**src/rtl/wb_daq_sram_arbiter.sv**
```systemverilog
// Round-robin arbiter that moves one DAQ channel word at a time into a shared
// single-port SRAM, each channel writing its own circular address region.
//
// state   | meaning
// IDLE    | waiting for an enabled request
// GRANT   | grant pulse to the selected channel
// CAPTURE | latch channel data and {channel, pointer} address
// WRITE   | write strobe held until sram_ack
// DONE    | data_done pulse, then back to IDLE
module wb_daq_sram_arbiter #(
    parameter int NUM_CHANNELS = 4,
    parameter int ADDR_WIDTH   = 10,
    parameter int DATA_WIDTH   = 32
) (
    input  logic                               wb_clk,
    input  logic                               wb_rst_n,
    input  logic                               master_enable,
    input  logic                               clear_ptrs,
    input  logic [NUM_CHANNELS-1:0]            start_sram,
    input  logic [NUM_CHANNELS*DATA_WIDTH-1:0] channel_data,
    output logic [NUM_CHANNELS-1:0]            grant,
    output logic [NUM_CHANNELS-1:0]            data_done,
    output logic                               sram_we,
    output logic [ADDR_WIDTH-1:0]              sram_addr,
    output logic [DATA_WIDTH-1:0]              sram_wdata,
    input  logic                               sram_ack,
    output logic [NUM_CHANNELS-1:0]            wrapped,
    output logic                               busy
);

    localparam int CH_BITS  = $clog2(NUM_CHANNELS);
    localparam int PTR_BITS = ADDR_WIDTH - CH_BITS;

    typedef enum logic [2:0] {
        S_IDLE,
        S_GRANT,
        S_CAPTURE,
        S_WRITE,
        S_DONE
    } state_t;

    state_t                   state_q, state_d;
    logic [CH_BITS-1:0]       cur_ch_q, cur_ch_d;
    logic [CH_BITS-1:0]       last_ch_q, last_ch_d;
    logic [PTR_BITS-1:0]      ptr_q [NUM_CHANNELS];
    logic [PTR_BITS-1:0]      ptr_d [NUM_CHANNELS];
    logic [NUM_CHANNELS-1:0]  wrapped_q, wrapped_d;
    logic [NUM_CHANNELS-1:0]  grant_q, grant_d;
    logic [NUM_CHANNELS-1:0]  done_q, done_d;
    logic                     we_q, we_d;
    logic [ADDR_WIDTH-1:0]    addr_q, addr_d;
    logic [DATA_WIDTH-1:0]    wdata_q, wdata_d;
    logic                     busy_q, busy_d;

    logic [CH_BITS-1:0]       rr_idx, rr_cand;
    logic                     rr_found;

    // Search starts one past the last served channel; the final candidate is last_ch itself.
    always_comb begin
        rr_found = 1'b0;
        rr_idx   = last_ch_q;
        rr_cand  = last_ch_q;
        for (int i = 1; i <= NUM_CHANNELS; i++) begin
            rr_cand = last_ch_q + CH_BITS'(i);
            if (!rr_found && start_sram[rr_cand]) begin
                rr_found = 1'b1;
                rr_idx   = rr_cand;
            end
        end
    end

    always_comb begin
        state_d   = state_q;
        cur_ch_d  = cur_ch_q;
        last_ch_d = last_ch_q;
        wrapped_d = wrapped_q;
        grant_d   = '0;
        done_d    = '0;
        addr_d    = addr_q;
        wdata_d   = wdata_q;
        for (int i = 0; i < NUM_CHANNELS; i++) begin
            ptr_d[i] = ptr_q[i];
        end

        case (state_q)
            S_IDLE: begin
                if (master_enable && rr_found) begin
                    state_d          = S_GRANT;
                    cur_ch_d         = rr_idx;
                    grant_d[rr_idx]  = 1'b1;
                end
            end
            S_GRANT: state_d = S_CAPTURE;
            S_CAPTURE: begin
                wdata_d = channel_data[int'(cur_ch_q)*DATA_WIDTH +: DATA_WIDTH];
                addr_d  = {cur_ch_q, ptr_q[cur_ch_q]};
                state_d = S_WRITE;
            end
            S_WRITE: begin
                if (sram_ack) begin
                    if (ptr_q[cur_ch_q] == '1) begin
                        ptr_d[cur_ch_q]     = '0;
                        wrapped_d[cur_ch_q] = 1'b1;
                    end else begin
                        ptr_d[cur_ch_q] = ptr_q[cur_ch_q] + 1'b1;
                    end
                    last_ch_d          = cur_ch_q;
                    done_d[cur_ch_q]   = 1'b1;
                    state_d            = S_DONE;
                end
            end
            S_DONE:  state_d = S_IDLE;
            default: state_d = S_IDLE;
        endcase

        // Clear overrides a coincident advance; the write already used the old address.
        if (clear_ptrs) begin
            for (int i = 0; i < NUM_CHANNELS; i++) begin
                ptr_d[i] = '0;
            end
            wrapped_d = '0;
        end

        we_d   = (state_d == S_WRITE);
        busy_d = (state_d != S_IDLE);
    end

    always_ff @(posedge wb_clk or negedge wb_rst_n) begin
        if (!wb_rst_n) begin
            state_q   <= S_IDLE;
            cur_ch_q  <= '0;
            last_ch_q <= CH_BITS'(NUM_CHANNELS - 1);
            wrapped_q <= '0;
            grant_q   <= '0;
            done_q    <= '0;
            we_q      <= 1'b0;
            addr_q    <= '0;
            wdata_q   <= '0;
            busy_q    <= 1'b0;
            for (int i = 0; i < NUM_CHANNELS; i++) begin
                ptr_q[i] <= '0;
            end
        end else begin
            state_q   <= state_d;
            cur_ch_q  <= cur_ch_d;
            last_ch_q <= last_ch_d;
            wrapped_q <= wrapped_d;
            grant_q   <= grant_d;
            done_q    <= done_d;
            we_q      <= we_d;
            addr_q    <= addr_d;
            wdata_q   <= wdata_d;
            busy_q    <= busy_d;
            for (int i = 0; i < NUM_CHANNELS; i++) begin
                ptr_q[i] <= ptr_d[i];
            end
        end
    end

    assign grant      = grant_q;
    assign data_done  = done_q;
    assign sram_we    = we_q;
    assign sram_addr  = addr_q;
    assign sram_wdata = wdata_q;
    assign wrapped    = wrapped_q;
    assign busy       = busy_q;

endmodule

```
**config.mk**
```make
export PLATFORM = ihp-sg13g2
export DESIGN_NAME = wb_daq_sram_arbiter
export DESIGN_NICKNAME = d
export VERILOG_FILES = /design/src/rtl/wb_daq_sram_arbiter.sv
export SDC_FILE = /design/constraint.sdc
export NUM_CORES = 1
export LEC_CHECK = 0
export BUFFER_PORTS_ARGS = -buffer_cell sg13g2_buf_2
export CORE_MARGIN = 25
export CORE_UTILIZATION = 55
export CTS_CLUSTER_DIAMETER = 50
export CTS_CLUSTER_SIZE = 5
export DETAILED_ROUTE_END_ITERATION = 10
export PLACE_DENSITY = 0.88
export SYNTH_ARGS = -nofsm -noshare
export SYNTH_HDL_FRONTEND = slang
export SYNTH_SLANG_ARGS = --single-unit
```
**constraint.sdc**
```tcl
create_clock -name wb_clk -period 3.8 [get_ports wb_clk]
set_input_delay 0.76 -clock wb_clk [delete_from_list [all_inputs] [get_ports wb_clk]]
set_output_delay 0.76 -clock wb_clk [all_outputs]
set_load 0.03 [all_outputs]
```
# Word-level counts from Yosys, hierarchy flattened
# Index checks and enable logic that the tools add are counted.
# word_totals
register_bits,95
latch_bits,0
ramBits,0
mem_bits_ro,0
inputBits,137
out_inout_bits,56
wordCells,98
memories,0
# op_classes
n_addsub,4
multipliers,0
div,0
order_cmp,10
eq_ne,5
shift,1
muxes,41
bitwise,4
n_reduce_logical,19
# ops
op,n
$mux 32,4
$shiftx 128x8->32,1
$and 32x32->32,1
$bwmux 32,1
$mux 4,8
$not 32->32,1
$mux 8,3
$lt 2x3->1 const B,6
$bmux 8 s2,1
$demux 8 s2,1
$pmux 3 s4,1
$mux 1,10
$eq 3x2->1 const B,3
$add 8x1->8 const B,1
$bmux 1 s2,4
$eq 8x8->1 const B,1
$mux 2,4
$logic_and 1x1->1,7
$mux 3,2
$reduce_and 2->1,3
$reduce_bool 2->1,3
$add 2x2->2 const B,2
$demux 1 s2,2
$ge 2x1->1 const B,2
other kinds (10),12

# Logic depth before layout (Yosys ltp)
# Gate-level depths: netlist of the first run.
# logic_depth
depth_word,19
mapped_depth,8
mapped_depth_nobuf,7

# Worst setup path after synthesis of the first run
# Ideal clock, no wire load.
# synth_timing
path_kind,input to register
start,input port sram_ack
end,register ptr_q[10] (netlist bit)
arrival_time_ns,1.452
required_ns,3.671
setup_slack_ns,2.219
stages,8
n_path_buf,2
cell_sequence,nand2_1 nor2_2 nand3_1 buf_1 inv_2 buf_2 nor2_1 nor3_1
# synth_between
elab_chain_len,2
# synth_lines
item,line,rtl
from (decl),26,"input logic sram_ack,"
$reduce_bool 2->1 (no line),-,
$reduce_and 2->1 (no line),-,
"to (signal, indexed assignment)",155,ptr_q[i] <= ptr_d[i];
to (decl),45,logic [PTR_BITS-1:0] ptr_q [NUM_CHANNELS];
# Every way passes these cells.
# A chain may end at the register's enable or synchronous reset.

# Worst setup path in the final report of the first run
# layout_timing
start,register cur_ch_q[1]
end,register wdata_q[0] (netlist: sram_wdata[0])
# layout_between
elab_chain_len,1
# layout_lines
item,line,rtl
from (decl),43,"logic [CH_BITS-1:0] cur_ch_q, cur_ch_d;"
from (signal assigned),145,cur_ch_q <= cur_ch_d;
$shiftx 128x8->32,95,wdata_d = channel_data[int'(cur_ch_q)*DATA_WIDTH +: DATA_WIDTH];
to (signal assigned),152,wdata_q <= wdata_d;
to (decl),52,"logic [DATA_WIDTH-1:0] wdata_q, wdata_d;"
# Every way passes these cells.

==> results.yml, run 1 <==
detailed_routing:
  wire_per_inst_um: 35.2
  routed_wl_mm: 20.7
  via_count: 3667
  drc_errors: 0
  vias_per_cell: 6.24
  drt_iter0_drc: 244
  ant_nets: 0
  first_pass_iters: 4
setup_path:
  crit_chain: "buf_1, buf_1, buf_1, mux4_1, mux2_1"
  cpPeakStageDelay_ps: 380
  required_ps: 4010
  critical_path_class: "reg -> reg"
  slowest_stage: "buf_1"
  r2r_start: "cur_ch_q[1]"
  critical_path_arrival_ps: 2050
  crit_path_frequent_cell: "buf_1"
  crit_path_max_fanout: 8
  critPathLaunchType: "flip-flop"
  crit_path_start: "cur_ch_q[1]"
  crit_path_end_kind: "flip-flop"
yosys:
  netlist_instances: 365
  syn-num-nets: 502
  ys_seq_elements: 95
  syn_area_sq_um: 8650
  avgSynthCellArea_sq_um: 23.7
  synth_cell_type_count: 29
  seq_area_frac_synth_pct: 53.8
  synth-warning-count: 1
sta:
  drv_fanout: 1
  fin_tns_setup_ps: 0
  maxSlewHeadroom_pct: 82.6
  setup_viol: 0
  skew_ps: 6.09
  hold_slack_ps: 284
  tightest_slew_ps: 436
  rsz0062_at_grt: "no"
  final.period_utilization_pct: 48.3
  finalMaxSlewViolations: 0
  hold_violations: 0
  clock.fmax_mhz: 545
  min_period_ps: 1830
  layout_setup_ws_ps: 1970
finish:
  final_util_pct: 71.6
  multi_input_area_sq_um: 3650
  ff_latch_area_sq_um: 4650
  layout.cells.non_filler: 588
  final_cell_mix: "buf_2 (192), dfrbpq_1 (95), nor2_1 (47)"
  final_layout_size_suffix_gt1_share_pct: 36.9
  final_nets: 726
  antennaDiodeCount: 0
  mostFrequentLayoutCell: "buf_2"
  fin_area_sq_um: 10800
  fillers: 598
  syn2layout_area_growth_pct: 24.9
place:
  place_inst: 570
  gp_congestion: 0.622
  dp.final_hpwl_mm: 17.6
  dpl-instance-area_sq_um: 10400
  pre_cts_slack_ps: 1850
  io_buffers: 192
power:
  pwr-share-clk_pct: 13.9
  p_sw_mw: 1.05
  seq_power_share_pct: 48.2
  vdd_drop_max_mv: 4.81
  power_density_nw_per_um2: 365
  p_leak_nw: 358
  swShare_pct: 26.6
  p_total_mw: 3.94
  pwr-share-comb_pct: 38.0
  intPower_mw: 2.89
clock_tree:
  cts_resized: 0
  clockRootBuffer: "buf_4"
  cts_setup_buffers: 0
  cts_tree: "built"
  postCtsHoldBufs: 0
  clock-sinks: 95
  cts_made_buffers: 17
  clk_latency_ps: 340
  path_clk_slew_ps: 40
  htreeDepth: 4
  clockBufferDepth: 2
die:
  core_sq_um: 15100
  core.rowCount: 32
  tap_cells: 0
  num_io_pins: 193
  initial_core_util_pct: 57.3
  die_area_sq_um: 30800
  die_h_um: 175
  die_x_um: 175
status:
  violations: "fanout limit"
  status: "finished with violations"
worst_hold_path:
  worstHoldStart: "wrapped[2]"
  hp-class: "reg -> reg"
run:
  drv_cap: 0
grt:
  grt_max_degree: 17
  antenna_found_initial: 0
  track_usage_pct: 8.95
  grt_pass1_vias: 3984
  grt_pass1_wl_mm: 30.4
  grt-ovfl-total: 0
==> synth_stat cells, drive strengths merged <==
cell type,instances,share of area (%)
nor3,10,1.2
and2,2,0.21
nor2b,6,0.63
a21oi,25,2.6
xor2,1,0.17
mux4,40,18
or2,3,0.31
or4,1,0.17
nand3,5,0.52
and3,1,0.15
xnor2,9,1.5
nor4,1,0.25
mux2,43,9.0
nand4,2,0.25
inv,10,0.69
o21ai,21,2.2
nand2,8,0.67
buf,29,3.3
nor2,48,4.1
nand3b,1,0.15
nand2b,4,0.48
dfrbpq,95,54
==> flip-flops by register name, summed over array words and instances (netlist names) <==
signal and flops:
sram_wdata 32, data_done 4, ptr_q 32, grant 4, wrapped 4, last_ch_q 2
cur_ch_q 2, state_q 3, busy 1, sram_addr 10, sram_we 1
==> per-layer routing <==
metal   wire, um  vias to the layer above  global-route usage, %  part of all wire, %
Metal4       578                        5                  0.144                  2.8
Metal1         -                     1891                      -                    -
Metal3      9330                       92                   14.5                   45
Metal2     10700                     1679                   21.9                   52
Metal5        36                        -                      0                 0.17
==> power groups by stage <==
stage / clock [mW] / combinational [mW] / sequential (mW)
final: 0.546 / 1.50 / 1.90
after global routing: 0.590 / 1.58 / 1.93
after CTS: 0.555 / 1.50 / 1.90
after detailed placement: 0 / 1.51 / 1.91
after global placement: 0 / 1.46 / 1.91
after floorplan: 0 / 0.927 / 2.08
==> critical path: cells and delay by family, from the launching register on <==
kind     cells  cell delay, ps
mux          2             470
flops        1             300
buf+inv      3             950
==> final timing paths <==
kind	to	slack, ps	depth (start not counted)
min	wrapped[2]	280	2
min reg2reg	wrapped[2]	280	2
max in group asynchronous	sram_wdata[13]	2210	5
min in group asynchronous	ptr_q[18]	620	1
max reg2reg	sram_wdata[0]	1970	5
max	sram_wdata[0]	1970	5
==> final cells by class <==
class / count / share of cell area (%)
sequential: 95 / 43.1
multi-input combinational: 231 / 33.8
timing repair buffer: 234 / 18.9
clock buffer: 17 / 3.63
inverter: 10 / 0.554
clock inverter: 1 / 0.0504
==> logic make-up after synthesis <==
kind of cell              after synthesis  share of synthesized area [%]
DFF                                    95                           53.8
and+or+nand+nor                        92                           9.08
muxes                                  83                           26.6
AOI/OAI and AO/OA                      46                           4.82
buffers and inverters                  39                           4.01
xor gates and xnor gates               10                           1.68
Note: power is estimated with default switching activity, not from simulation.
==> inputs of run 2 (changes only) <==
--- a/config.mk
+++ b/config.mk
@@ -7,11 +7,11 @@
 export LEC_CHECK = 0
 export BUFFER_PORTS_ARGS = -buffer_cell sg13g2_buf_2
 export CORE_MARGIN = 25
-export CORE_UTILIZATION = 55
+export CORE_UTILIZATION = 46
 export CTS_CLUSTER_DIAMETER = 50
 export CTS_CLUSTER_SIZE = 5
 export DETAILED_ROUTE_END_ITERATION = 10
-export PLACE_DENSITY = 0.88
+export PLACE_DENSITY = 0.78
 export SYNTH_ARGS = -nofsm -noshare
 export SYNTH_HDL_FRONTEND = slang
 export SYNTH_SLANG_ARGS = --single-unit
==> constraint.sdc (replaced) <==
create_clock -name wb_clk -period 1.54 [get_ports wb_clk]
set_input_delay 0.308 -clock wb_clk [delete_from_list [all_inputs] [get_ports wb_clk]]
set_output_delay 0.308 -clock wb_clk [all_outputs]
set_load 0.03 [all_outputs]
==> run 2 against run 1 <==
The run still ends with fanout limit unresolved. Routed wire length fell by 1.9%. Hold slack got worse by 150 ps. Clock-buffer cell count did not move. Largest power group unchanged.
==> results.yml, run 2 (synthesis results as in run 1) <==
place:
  gp_congestion: 0.643
  dp.final_hpwl_mm: 17.0
  io_buffers: 192
clock_tree:
  cts_tree: "built"
  clock-sinks: 95
  path_clk_slew_ps: 30
  htreeDepth: 4
  cts_setup_buffers: 0
  cts_made_buffers: 17
  clockRootBuffer: "buf_4"
  clk_latency_ps: 330
  clockBufferDepth: 2
detailed_routing:
  vias_per_cell: 6.09
  drc_errors: 0
  drt_iter0_drc: 182
  wire_per_inst_um: 33.4
  ant_nets: 0
  via_count: 3700
  routed_wl_mm: 20.3
  first_pass_iters: 4
sta:
  fin_tns_setup_ps: 0
  clock.fmax_mhz: 729
  setup_viol: 0
  final.period_utilization_pct: 89.1
  hold_violations: 0
  tightest_slew_ps: 456
  drv_fanout: 1
  maxSlewHeadroom_pct: 81.8
  skew_ps: 4.35
  min_period_ps: 1370
  rsz0062_at_grt: "no"
  finalMaxSlewViolations: 0
finish:
  mostFrequentLayoutCell: "buf_2"
  final_nets: 746
  final_util_pct: 61.0
  antennaDiodeCount: 0
  final_layout_size_suffix_gt1_share_pct: 37.8
  syn2layout_area_growth_pct: 27.1
  final_cell_mix: "buf_2 (202), dfrbpq_1 (94), buf_1 (50)"
  fillers: 888
grt:
  grt_max_degree: 17
  grt-ovfl-total: 0
  antenna_found_initial: 0
  grt_pass1_vias: 4142
  grt_pass1_wl_mm: 30.1
  track_usage_pct: 7.90
power:
  p_leak_nw: 520
  power_density_nw_per_um2: 888
  vdd_drop_max_mv: 6.64
die:
  tap_cells: 0
  die_h_um: 187
  die_x_um: 187
  core.rowCount: 35
  num_io_pins: 193
  initial_core_util_pct: 48.0
  die_area_sq_um: 35000
  core_sq_um: 18000
setup_path:
  critical_path_class: "reg -> reg"
  required_ps: 1750
  critPathLaunchType: "flip-flop"
  critical_path_arrival_ps: 1580
  crit_path_max_fanout: 8
  crit_path_end_kind: "flip-flop"
worst_hold_path:
  hp-class: "in -> reg"
run:
  drv_cap: 0
status:
  violations: "fanout limit"
  status: "finished with violations"
run 2: power breakdown:
group | internal [mW] | total [mW] | switching (mW)
Clock | 0.784 | 1.35 | 0.569
Sequential | 4.39 | 4.68 | 0.289
Combinational | 2.04 | 3.73 | 1.70
Total | 7.21 | 9.77 | 2.56
run 2: final timing paths:
path	end	start	slack, ps	cells after the start
max in group asynchronous	sram_wdata[23]	wb_rst_n	850	3
min	wrapped[0]	clear_ptrs	140	2
min reg2reg	wrapped[2]	wrapped[2]	290	2
max reg2reg	ptr_q[30]	cur_ch_q[0]	170	6
min in group asynchronous	data_done[0]	wb_rst_n	220	1
max	ptr_q[30]	cur_ch_q[0]	170	6
run 2: layout make-up:
class | instances | area [sq um] | area share [%]
flip-flops and latches | 95 | 4660 | 42.3
repair buffers | 254 | 2230 | 20.3
clock buffers | 17 | 392 | 3.56
multi-input cells | 231 | 3650 | 33.2
clock inverters | 1 | 5.44 | 0.0495
inverters | 10 | 59.9 | 0.544
run 2: layer usage:
| metal | wire (um) | track usage [%] | share of wire [%] |
|---|---|---|---|
| Metal3 | 9970 | 13.6 | 49 |
| Metal4 | 233 | 0 | 1.1 |
| Metal2 | 10100 | 18.4 | 50 |
| Metal5 | 0 | 0 | 0 |
run 2: what timing repair did:
action,in CTS,in global routing
hold buffers,0,0
endpoints found under the setup margin,0,21
resized for setup,0,3
run 2: per-stage QoR:
step           power, mW  worst slack, ps  cell area (sq um)  hold slack [ps]  std cells
5_1_grt             10.2             32.1              11000              111        608
3_5_place_dp        8.48             26.0              10600              278        590
3_3_place_gp        8.39             63.7              10600              274        590
2_1_floorplan       7.41              340               8650              271        365
4_1_cts             9.84             27.9              11000              133        608
6_report            9.77              168              11000              139        608
run 2: worst max-delay path, stage by stage, from the launching register on:
cell      delay, ps
dfrbpq_1        280
buf_1           220
mux4_1          190
nand2_1         160
nor2_1          110
xnor2_1         190
a21oi_1         110
==> inputs of run 3 (changes only) <==
--- a/config.mk
+++ b/config.mk
@@ -11,6 +11,7 @@
 export CTS_CLUSTER_DIAMETER = 50
 export CTS_CLUSTER_SIZE = 5
 export DETAILED_ROUTE_END_ITERATION = 10
+export MAX_ROUTING_LAYER = Metal4
 export PLACE_DENSITY = 0.78
 export SYNTH_ARGS = -nofsm -noshare
 export SYNTH_HDL_FRONTEND = slang
==> run 3 against run 2 <==
The run still ends with fanout limit unresolved. Via count shrank 0.16%. Critical path depth is the same. Clock power is essentially flat. Utilization unchanged. Routed wire length is 0.36% higher. Critical endpoint is now ptr_q[31]. Largest cell class unchanged. Largest power group unchanged.
==> results.yml, run 3 (synthesis results as in run 1) <==
sta:
  setup_viol: 0
  drv_fanout: 1
  rsz0062_at_grt: "no"
  layout_setup_ws_ps: 155
  skew_ps: 4.05
  maxSlewHeadroom_pct: 81.9
  hold_violations: 0
  final.period_utilization_pct: 89.9
  tightest_slew_ps: 455
  clock.fmax_mhz: 722
  fin_tns_setup_ps: 0
  min_period_ps: 1380
  finalMaxSlewViolations: 0
clock_tree:
  htreeDepth: 4
  clk_latency_ps: 330
  clockBufferDepth: 2
  clockRootBuffer: "buf_4"
  cts_tree: "built"
  path_clk_slew_ps: 40
  clock-sinks: 95
  cts_made_buffers: 17
  postCtsHoldBufs: 0
setup_path:
  cpPeakStageDelay_ps: 290
  crit_chain: "buf_1, mux4_1, nand2_1, nor3_2, xnor2_1, a21oi_1"
  timing.rr.end: "ptr_q[31]"
  critical_path_class: "reg -> reg"
  required_ps: 1750
  critical_path_arrival_ps: 1600
  slowest_stage: "dfrbpq_1"
  cp.buffers_inverters: 1
  crit_family: "flip-flops"
  ff2ff_setup_slack_ps: 160
  crit_path_max_fanout: 8
  crit_path_end_kind: "flip-flop"
  reg2reg_depth: 6
  r2r_start: "cur_ch_q[0]"
  critPathLaunchType: "flip-flop"
detailed_routing:
  first_pass_iters: 4
  wire_per_inst_um: 33.5
  vias_per_cell: 6.08
  ant_nets: 0
  drt_iter0_drc: 171
  via_count: 3694
  routed_wl_mm: 20.4
  drc_errors: 0
run:
  drv_cap: 0
die:
  initial_core_util_pct: 48.0
  core_sq_um: 18000
  core.rowCount: 35
  tap_cells: 0
  die_h_um: 187
  die_x_um: 187
  die_area_sq_um: 35000
  num_io_pins: 193
finish:
  final_cell_mix: "buf_2 (202), dfrbpq_1 (94), buf_1 (50)"
  fin_area_sq_um: 11000
  layout.cells.non_filler: 608
  syn2layout_area_growth_pct: 27.1
  final_util_pct: 61.0
  final_nets: 746
  mostFrequentLayoutCell: "buf_2"
  antennaDiodeCount: 0
  final_layout_size_suffix_gt1_share_pct: 37.8
place:
  dp.final_hpwl_mm: 17.0
  place_inst: 590
  pre_cts_slack_ps: 26.0
  dpl-instance-area_sq_um: 10600
  io_buffers: 192
  gp_congestion: 0.811
grt:
  gr-usage-metal3_pct: 13.6
  grt-ovfl-total: 0
  grt.busiest_layer: "Metal2"
  grt_pass1_vias: 4175
  antenna_found_initial: 0
  use_metal2_pct: 18.5
  grt_use_metal4_pct: 0
  track_usage_pct: 11.0
  grt_pass1_wl_mm: 30.3
  grt_max_degree: 17
worst_hold_path:
  worstHoldStart: "clear_ptrs"
  whs_path_depth: 2
  min_to: "wrapped[0]"
  hp-class: "in -> reg"
status:
  violations: "fanout limit"
  status: "finished with violations"
power:
  pwr-share-clk_pct: 13.9
  seq_power_share_pct: 47.8
  p_sw_mw: 2.57
  power_density_nw_per_um2: 889
  pwr-share-comb_pct: 38.2
  p_leak_nw: 520
  swShare_pct: 26.3
  intPower_mw: 7.21
  vdd_drop_max_mv: 6.68
-- run 3: how the worst max path moves through the flow --
stage	endpoint	cells past startpoint	slack (ps)	from
2_1_floorplan	sram_wdata[10]	5	340	cur_ch_q[1]
3_3_place_gp	sram_wdata[8]	4	60	cur_ch_q[1]
3_5_place_dp	ptr_q[31]	6	30	cur_ch_q[1]
4_1_cts	sram_wdata[4]	4	30	cur_ch_q[1]
5_1_grt	ptr_q[21]	7	30	cur_ch_q[0]
6_report	ptr_q[31]	6	160	cur_ch_q[0]
-- run 3: final cells by class --
type                    instances  area, sq um
clock buffers                  17          392
multi-input cells             231         3650
flip-flops and latches         95         4660
clock inverters                 1         5.44
fillers                       888         7040
inverters                      10         59.9
repair buffers                254         2230
-- run 3: per-layer routing --
layer / vias to the layer above / part of all wire [%] / wire length (um)
Metal1: 1922 / - / -
Metal2: 1733 / 50 / 10200
Metal3: 39 / 49 / 10100
Metal4: 0 / 0.74 / 151
Metal5: - / 0 / 0
-- run 3: timing repair --
item                                    in CTS  in global routing
endpoints found under the setup margin       0                 21
setup buffers                                0                  0
hold endpoints to repair                     0                  0
resized for setup                            0                  3
-- run 3: per-stage QoR --
stage               hold WS, ps  power, mW
global route                114       10.2
global placement            274       8.39
CTS                         133       9.84
finish                      136       9.78
floorplan                   271       7.41
detailed placement          278       8.48
-- run 3: power by group through the flow --
stage	logic, mW	registers (mW)	clock network [mW]
after global placement	3.70	4.70	0
after detailed placement	3.77	4.71	0
after global routing	3.97	4.75	1.47
after floorplan	2.29	5.13	0
after CTS	3.76	4.69	1.39
final	3.74	4.68	1.36
